### src/rtl/fifo_width_serializer.sv
// fifo_width_serializer
//
// Purpose:
//   Sits downstream of a FIFO. It dequeues one wide word (inWidth bits) and
//   sends it on as ratio = inWidth/outWidth narrow beats, least significant
//   slice first, into the next stage's enqueue interface. When the next word is
//   already waiting, the serializer reloads on the final beat of the current
//   word. This lets consecutive words stream at one beat per cycle with no gap.
//
// Ports:
//   CLK         in   clock; all state updates on the rising edge
//   nRST        in   synchronous reset, active-low
//   inDeqEna    out  dequeue strobe to the upstream FIFO
//   inDeqRdy    in   upstream FIFO is non-empty
//   inFirst     in   upstream head word [inWidth]
//   inFirstRdy  in   head word valid (ANDed with inDeqRdy)
//   outEnqEna   out  beat enqueue strobe to the next stage
//   outEnqV     out  beat data [outWidth]
//   outEnqRdy   in   next stage can accept a beat
//   outEnqLast  out  final beat of a word (only with SERIALIZER_LAST_EN)
//
// Configuration:
//   SERIALIZER_LAST_EN  when defined, adds the outEnqLast port.

module fifo_width_serializer #(
  parameter int inWidth  = 128,
  parameter int outWidth = 32
) (
  input  logic                CLK,
  input  logic                nRST,
  output logic                inDeqEna,
  input  logic                inDeqRdy,
  input  logic [inWidth-1:0]  inFirst,
  input  logic                inFirstRdy,
  output logic                outEnqEna,
  output logic [outWidth-1:0] outEnqV,
  input  logic                outEnqRdy
`ifdef SERIALIZER_LAST_EN
  ,
  output logic                outEnqLast
`endif
);

  localparam int RATIO = inWidth / outWidth;
  localparam int CW    = (RATIO > 1) ? $clog2(RATIO) : 1;

  if ((inWidth % outWidth) != 0 || RATIO < 2) begin : g_bad_widths
    $error("fifo_width_serializer: inWidth must be a multiple of outWidth with ratio >= 2");
  end

  typedef enum logic {
    IDLE  = 1'b0,
    SHIFT = 1'b1
  } state_t;

  state_t              st, st_next;
  logic [inWidth-1:0]  sh, sh_next;
  logic [CW-1:0]       cnt, cnt_next;
  logic                avail;
  logic                last_beat;

  assign avail     = inDeqRdy & inFirstRdy;
  assign last_beat = (st == SHIFT) && (cnt == CW'(RATIO - 1));

  // The strobes are gated by nRST, so no handshake can complete during the
  // reset cycle. A dequeue in SHIFT only happens when the last beat actually
  // leaves. This reload path gives zero-bubble streaming between words.
  assign outEnqEna = nRST & (st == SHIFT) & outEnqRdy;
  assign inDeqEna  = nRST & avail & ((st == IDLE) | (last_beat & outEnqRdy));
  assign outEnqV   = nRST ? sh[outWidth-1:0] : '0;

`ifdef SERIALIZER_LAST_EN
  assign outEnqLast = nRST & last_beat;
`endif

  always_ff @(posedge CLK) begin
    if (!nRST) begin
      st  <= IDLE;
      sh  <= '0;
      cnt <= '0;
    end else begin
      st  <= st_next;
      sh  <= sh_next;
      cnt <= cnt_next;
    end
  end

  // A stall (outEnqRdy low) falls through with every register held.
  // On an accepted beat, the register shifts down and fills with zeros.
  // On the final beat, it reloads the next word if one is being dequeued;
  // otherwise it returns to IDLE.
  always_comb begin
    st_next  = st;
    sh_next  = sh;
    cnt_next = cnt;
    case (st)
      IDLE: begin
        if (inDeqEna) begin
          sh_next  = inFirst;
          cnt_next = '0;
          st_next  = SHIFT;
        end
      end
      SHIFT: begin
        if (outEnqEna) begin
          if (!last_beat) begin
            sh_next  = sh >> outWidth;
            cnt_next = cnt + 1'b1;
          end else if (inDeqEna) begin
            sh_next  = inFirst;
            cnt_next = '0;
          end else begin
            st_next  = IDLE;
            cnt_next = '0;
          end
        end
      end
      default: begin
        st_next  = IDLE;
        cnt_next = '0;
      end
    endcase
  end

endmodule

### config.mk
export PLATFORM = asap7
export DESIGN_NAME = fifo_width_serializer
export DESIGN_NICKNAME = d
export VERILOG_FILES = /design/src/rtl/fifo_width_serializer.sv
export SDC_FILE = /design/constraint.sdc
export NUM_CORES = 1
export LEC_CHECK = 0
export BUFFER_PORTS_ARGS = -buffer_cell BUFx2_ASAP7_75t_R
export CAP_MARGIN = 20
export CORE_MARGIN = 1.2
export CORE_UTILIZATION = 60
export CORNER = TC
export CTS_BUF_LIST = BUFx2_ASAP7_75t_R BUFx4_ASAP7_75t_R BUFx8_ASAP7_75t_R
export DETAILED_ROUTE_END_ITERATION = 10
export PLACE_DENSITY = 0.95
export SLEW_MARGIN = 30
export SYNTH_ARGS = -nofsm -noshare
export SYNTH_HDL_FRONTEND = slang
export SYNTH_SLANG_ARGS = --single-unit
### constraint.sdc
# times in ps, capacitances in fF
create_clock -name CLK -period 350 [get_ports CLK]
set_input_delay 52.5 -clock CLK [delete_from_list [all_inputs] [get_ports CLK]]
set_output_delay 52.5 -clock CLK [all_outputs]
set_load 1 [all_outputs]
==> impl_metrics.toml, run 1 <==
[status]
run_status = "complete, no violations"

[finish]
fin_nets = 1027
syn_to_final_growth_pct = 15.6
mostFrequentLayoutCells = "226 x OA21x2, 167 x BUFx2, 131 x INVx1, 131 x DFFHQNx1, 96 x AO32x1"
layout-drive-gt1-share_pct = 52.7
multi_input_area_um2 = 44.5
layout_commonest_cell = "OA21x2"
register_area_um2 = 38.2
nFillCells = 742
diodes = 0

[synth]
yosysTopAreaCell = "DFFHQNx1"
syn_area_um2 = 94.8
ys_ff_latch = 131
synth_nets = 910
async_flop_share_pct = 0
ys.flop_type = "DFFHQNx1"
syn_inst = 777
yosysUniqueCellTypes = 20
ys_top_cells_by_area = "DFFHQNx1 40%, OA21x2 24%, AO32x1 12%"
avgSynthCellArea_um2 = 0.122
synth_top_area_share_pct = 40.3
yosysSeqAreaShare_pct = 40.3
yosys_warnings = 1

[floorplanning]
dieArea_um2 = 224
io_pins = 167
rows = 46
core_area_um2 = 156
dieHeight_um = 15.0
initial_core_util_pct = 61.0
die_x_um = 15.0

[global_route]
grt_pass1_vias = 6870
grt_max_degree = 129
grt-ovfl-total = 0
grt_pass1_wl_mm = 3.40
grt_usage_pct = 11.8

[drt]
dr.pass1.iters = 4
final_antenna_net_count = 0
vias_per_cell = 7.59
drt_iter0_drc = 365
num_vias = 7585
drt-wirelength-per-cell_um = 2.21
wl_mm = 2.21
remaining_drc_errors = 0

[cts]
cts_setup_buffers = 0
cts_max_path_buffers = 2
clock-sinks = 131
cts_buffers = 17
cts_tree = "built"
clock_tree.root_cell = "BUFx4"
holdBufCountCts = 0
htreeDepth = 4
cts_resized = 0
clock_latency_ps = 78
cts.clk_slew.worst_paths_ps = 16

[setup_path]
cp_max_fo = 14
start_kind = "register"
cpPeakStageDelay_ps = 62
arrival_ps = 284
cp_num_buf_inv = 1
cp.required_ps = 298
cp_cell_sequence = "OR2x2, OAI21x1, AND2x2, BUFx2"
worstSetupPathType = "register to output pin"
critPathCaptureType = "output pin"
crit_family = "simple AND/OR/NAND/NOR gates"
critPathSlowestCell = "DFFHQNx1"

[power]
vdd_drop_max_mv = 4.70
power.total_mw = 1.07
p_leak_nw = 105
power.density_mw_per_mm2 = 9790

[placement]
place.gp.congestion = 0.590
hpwl_mm = 1.53
dp_slack_ps = 73.1
port_buffers = 166

[timing]
setup_tns_ps = 0
max_freq_ghz = 2.97
setup_viol = 0
layout_setup_ws_ps = 13.5
period_needed_ps = 336
hold_viol_final = 0
tightestPinTransition_ps = 188
period_share_pct = 96.1
worst_hold_slack_ps = 11.2
drv_slew = 0
rsz0062_at_grt = "false"
slew_headroom_pct = 41.4
clock_skew_ps = 4.45

[job]
maxCapViolCount = 0

[worst_hold_path]
min_path_type = "input port to register"
==> metal layers <==
metal  track usage (%)  wire length, um
M7                   0                0
M6                   0                0
M5                5.52              141
M4                5.00              342
M3                21.9             1010
M2                25.6              709
==> synth_stat cells, types with 2 or more instances <==
library cell / n
BUFx2: 59
OA21x2: 226
OAI21x1: 2
NOR2x1: 32
AO32x1: 96
BUFx4f: 5
AND3x1: 35
AND2x2: 36
INVx1: 131
BUFx3: 15
DFFHQNx1: 131
==> metrics by stage <==
stage / std cells / util [%] / cell area [um2]
CTS: 999 / 70.5 / 110
finish: 999 / 70.5 / 110
global placement: 967 / 67.6 / 105
floorplan: 777 / - / 94.8
detailed placement: 967 / 67.6 / 105
global route: 999 / 70.5 / 110
==> state kept, by name, indices dropped and copies added, names as in the netlist <==
signal / count
st: 1
sh: 128
cnt: 2
==> logic make-up (layout without fill, tap and decap cells) <==
| group | Yosys count | in the layout | synth area share, % |
|---|---|---|---|
| AOI/OAI and AO/OA | 327 | 327 | 36.9 |
| buffers and inverters | 212 | 342 | 12.8 |
| DFF | 131 | 131 | 40.3 |
| and+or+nand+nor | 106 | 106 | 9.84 |
| xor gates and xnor gates | 1 | 1 | 0.169 |
==> final cells by class <==
class | instances | area share [%]
Multi-Input combinational cell | 434 | 40.6
Timing Repair Buffer | 178 | 12.8
Clock buffer | 23 | 3.42
Sequential cell | 131 | 34.8
Clock inverter | 9 | 0.585
Inverter | 132 | 5.28
Tap cell | 92 | 2.45
==> power by group <==
part | switching (mW) | total [mW] | leakage, nW | internal [mW]
Combinational | 0.0901 | 0.195 | 69.7 | 0.105
Sequential | 0.0105 | 0.496 | 29.4 | 0.486
Clock | 0.171 | 0.382 | 5.70 | 0.211
Total | 0.271 | 1.07 | 105 | 0.802
==> tightest hold or removal path, stage by stage <==
cell,delay (ps)
BUFx2,15
AND3x1,13
OA21x2,22
==> worst paths after layout <==
check | start | end | slack (ps) | depth (start not counted)
worst max-delay path | cnt[0] | inDeqEna | 14 | 4
worst min-delay path | inFirst[123] | sh[123] | 11 | 3
worst min register to register | sh[111] | sh[111] | 77 | 2
worst max register to register | st | sh[52] | 60 | 5
(Power assumes the default switching activity.)
==> inputs of run 2 (changes only) <==
Settings changed: HOLD_SLACK_MARGIN from default to 15.0.
Clock period 350 ps to 400 ps, I/O delays scaled along.
==> run 2 against run 1 <==
  * Total power down 14%
  * Global-route usage down 0.25 points
  * Routed wire length down 0.27%
  * Combinational power down 13%
  * Hold slack better by 8.3 ps
  * Clock power down 16%
  * Register-to-register slack better by 2 ps
  * Worst setup slack better by 48 ps
  * Non-clock buffer count down 3
==> impl_metrics.toml, run 2 (synthesis results as in run 1) <==
[finish]
multi_input_area_um2 = 44.5
largest-register = "sh"
stdcell_count = 996
layout_commonest_cell = "OA21x2"
register_area_um2 = 38.2
mostFrequentLayoutCells = "226 x OA21x2, 166 x BUFx2, 131 x INVx1, 131 x DFFHQNx1, 96 x AO32x1"
syn_to_final_growth_pct = 14.8
fin_nets = 1024
reg_top3 = "sh: 128 flops, cnt: 2 flops, st: 1 flops"
layout-drive-gt1-share_pct = 52.5
nFillCells = 797
diodes = 0
largest_register_ffs = 128

[global_route]
grt_usage_pct = 11.5
grt_pass1_vias = 6726
grt_pass1_wl_mm = 3.34
grt-ovfl-total = 0
grt_max_degree = 131

[drt]
remaining_drc_errors = 0
wl_mm = 2.20
vias_per_cell = 7.57
wl_m3_mm = 1.04
final_antenna_net_count = 0
drt-wirelength-per-cell_um = 2.21
wirelength_m2_um = 759
drt_iter0_drc = 440
dr.pass1.iters = 4
num_vias = 7539
m4_length_um = 278

[cts]
cts_resized = 0
htreeDepth = 4
clock_latency_ps = 77
clock_tree.root_cell = "BUFx4"
cts_setup_buffers = 0
cts_buffers = 17
cts_tree = "built"
clock-sinks = 131
holdBufCountCts = 0
cts_max_path_buffers = 2
cts.clk_slew.worst_paths_ps = 16

[timing]
period_share_pct = 84.6
period_needed_ps = 338
setup_tns_ps = 0
drv_slew = 0
max_freq_ghz = 2.96
clock_skew_ps = 4.21
slew_headroom_pct = 18.6
worst_hold_slack_ps = 19.4
tightestPinTransition_ps = 260
hold_viol_final = 0
setup_viol = 0
rsz0062_at_grt = "false"

[floorplanning]
io_pins = 167
core_area_um2 = 156
dieHeight_um = 15.0
die_x_um = 15.0
rows = 46
dieArea_um2 = 224
initial_core_util_pct = 61.0

[worst_hold_path]
min_path_type = "input port to register"
hp-start = "inFirst[100]"

[setup_path]
cp_max_fo = 128
reg2reg_to = "sh[77]"
cp.required_ps = 464
rr_startpoint = "st"
worstSetupPathType = "register to register"
critical_path.endpoint = "sh[77]"
ff2ff_path_depth = 5
arrival_ps = 402
r2r_slack_ps = 62
start_kind = "register"
critPathCaptureType = "register"
cp-startpoint = "st"

[job]
maxCapViolCount = 0

[power]
power.density_mw_per_mm2 = 8500
power.total_mw = 0.925
vdd_drop_max_mv = 3.82
p_leak_nw = 103

[placement]
hpwl_mm = 1.49
port_buffers = 166
place.gp.congestion = 0.571
placed_cells = 964

[status]
run_status = "complete, no violations"
==> run 2: cell count changes in the layout (fill, tap and decap cells not counted), sizes merged <==
cell,change
BUF,-5
INV,+2
==> run 2: how the worst min path moves through the flow <==
stage,end,slack (ps),cells after the start
CTS,sh[104],18,3
floorplan,sh[96],74,2
global placement,sh[109],76,2
detailed placement,sh[111],77,2
global route,sh[100],15,3
finish,sh[100],19,3
==> run 2: metrics by stage <==
| step | util, % | area, um2 | setup WS, ps |
|---|---|---|---|
| after global placement | 67.2 | 105 | 99.0 |
| after floorplan | - | 94.8 | 147 |
| after global routing | 69.9 | 109 | 67.0 |
| after detailed placement | 67.2 | 105 | 97.5 |
| after CTS | 69.9 | 109 | 76.3 |
| final | 69.9 | 109 | 61.7 |
==> run 2: report_power, final <==
group	total (mW)	switching (mW)	internal [mW]	leakage, nW
sequential	0.434	0.00926	0.425	29.4
clock	0.322	0.148	0.174	5.41
combinational	0.169	0.0776	0.0909	68.3
==> run 2: worst max-delay path: stages (launching register included) <==
cell and delay [ps]:
DFFHQNx1 70, OA211x2 37, AO31x2 31, BUFx10 39
OA21x2 51, OA21x2 23
==> run 2: layout make-up <==
cell class,count,share of cell area (%)
sequential,131,35.1
multi-input combinational,434,40.9
tap,92,2.46
clock buffer,21,3.21
inverter,132,5.32
clock inverter,11,0.656
timing repair buffer,175,12.4
==> run 2: metal layers <==
metal	global-route usage (%)	part of all wire, %	vias up
M7	0	0	-
M1	-	-	2916
M5	4.92	5.7	4
M4	4.20	13	114
M6	0	0.045	0
M3	21.9	47	594
M2	25.5	35	3911
==> inputs of run 3 (changes only) <==
Settings changed: CORE_UTILIZATION 60 to 57.
Clock period 400 ps to 330 ps, I/O delays scaled along.
==> run 3 against run 2 <==
  * Hold slack worse by 1.5 ps
  * Register-to-register slack worse by 37 ps
  * Critical endpoint is now sh[72]
  * Largest power group unchanged
  * Worst setup slack lost 37 ps
  * Sequential cell count did not move
  * Count of clock-buffer cells in the layout grew 4
==> impl_metrics.toml, run 3 (synthesis results as in run 1) <==
[status]
run_status = "complete, no violations"

[timing]
max_freq_ghz = 3.27
tightestPinTransition_ps = 177
setup_tns_ps = 0
rsz0062_at_grt = "false"
period_needed_ps = 305
layout_setup_ws_ps = 24.5
slew_headroom_pct = 44.7
period_share_pct = 92.6
setup_viol = 0
clock_skew_ps = 4.27
drv_slew = 0
hold_viol_final = 0

[placement]
place.gp.congestion = 0.587
hpwl_mm = 1.51
dp_slack_ps = 52.7
port_buffers = 166

[setup_path]
critPathSlowestCell = "AO32x1"
start_kind = "register"
critPathCaptureType = "register"
r2r_slack_ps = 25
crit_family = "compound AO/OA/AOI/OAI gates"
reg2reg_to = "sh[72]"
cp_max_fo = 96
cp_num_buf_inv = 1
arrival_ps = 376
rr_startpoint = "cnt[0]"
cp.required_ps = 401
worstSetupPathType = "register to register"
cp-startpoint = "cnt[0]"
ff2ff_path_depth = 5
cp_cell_sequence = "OR2x2, AND2x2, BUFx6f, AO32x1, OA21x2"
cpPeakStageDelay_ps = 70

[global_route]
grt_max_degree = 97
grt_pass1_vias = 7261
grt_pass1_wl_mm = 3.47
grt_usage_pct = 11.7
grt-ovfl-total = 0

[drt]
num_vias = 8028
dr.pass1.iters = 4
drt-wirelength-per-cell_um = 2.14
vias_per_cell = 7.36
remaining_drc_errors = 0
final_antenna_net_count = 0
wl_mm = 2.34
drt_iter0_drc = 445

[finish]
diodes = 0
reg_top3 = "sh: 128 flops, cnt: 2 flops, st: 1 flops"
final_util_pct = 71.1
syn_to_final_growth_pct = 22.2
largest_register_ffs = 128
layout_commonest_cell = "BUFx2"
nFillCells = 736
fin_nets = 1119
mostFrequentLayoutCells = "260 x BUFx2, 226 x OA21x2, 131 x INVx1, 131 x DFFHQNx1, 96 x AO32x1"
largest-register = "sh"
layout-drive-gt1-share_pct = 57.0

[worst_hold_path]
min_path_cells = 3
hp-start = "inFirst[10]"
min_path_type = "input port to register"
hold-path-endpoint = "sh[10]"

[cts]
cts_tree = "built"
cts_setup_buffers = 0
cts_buffers = 17
cts_max_path_buffers = 2
clock_tree.root_cell = "BUFx4"
clock_latency_ps = 78
htreeDepth = 4
clock-sinks = 131
cts.clk_slew.worst_paths_ps = 15

[floorplanning]
rows = 47
io_pins = 167
dieArea_um2 = 234
die_x_um = 15.3
core_area_um2 = 163
initial_core_util_pct = 58.2
dieHeight_um = 15.3

[power]
p_leak_nw = 110
power.density_mw_per_mm2 = 9940
vdd_drop_max_mv = 3.22

[job]
maxCapViolCount = 0
## run 3: cell count changes in the layout (fill, tap and decap cells not counted), sizes merged
cell  before  now
BUF      196  295
INV      143  137
## run 3: layer usage
metal | vias to the layer above | GRT usage, % | routed length, um
M3 | 679 | 22.8 | 1140
M6 | 0 | 0 | 0
M7 | - | 0 | 0
M1 | 3104 | - | -
M5 | 0 | 5.92 | 156
M4 | 133 | 3.88 | 286
M2 | 4112 | 24.6 | 752
## run 3: worst min-delay path, delay by kind of cell
family	cells	cell delay [ps]
buf+inv	1	15
compound gates	2	45
## run 3: repair_timing
action	4_1_cts	5_1_grt
gates resized for setup	0	0
hold buffers	59	33
hold endpoints to repair	59	33
## run 3: through the flow
stage	cell area (um2)	instances	power (mW)	hold WS [ps]
after floorplan	94.8	777	0.702	72.9
after global placement	105	969	0.741	76.3
after detailed placement	105	969	0.743	76.4
after CTS	113	1058	1.14	15.1
after global routing	116	1091	1.17	14.5
final	116	1091	1.15	18.0
## run 3: layout make-up
| cell class | instances | area (um2) | share of cell area [%] |
|---|---|---|---|
| multi-input cells | 434 | 44.5 | 38.4 |
| flip-flops and latches | 131 | 38.2 | 33.0 |
| repair buffers | 270 | 20.4 | 17.6 |
| inverters | 132 | 5.79 | 4.99 |
| clock buffers | 25 | 3.99 | 3.45 |
| well taps | 94 | 2.74 | 2.37 |
| clock inverters | 5 | 0.306 | 0.264 |
## run 3: worst max path at each step
stage | endpoint | depth (start not counted)
CTS | inDeqEna | 4
global placement | sh[27] | 6
floorplan | inDeqEna | 5
global route | inDeqEna | 4
finish | sh[72] | 5
detailed placement | sh[55] | 6
## run 3: report_power, final
part / internal (mW) / total (mW) / switching [mW]
logic: 0.123 / 0.225 / 0.101
registers: 0.516 / 0.527 / 0.0114
clock network: 0.231 / 0.400 / 0.169
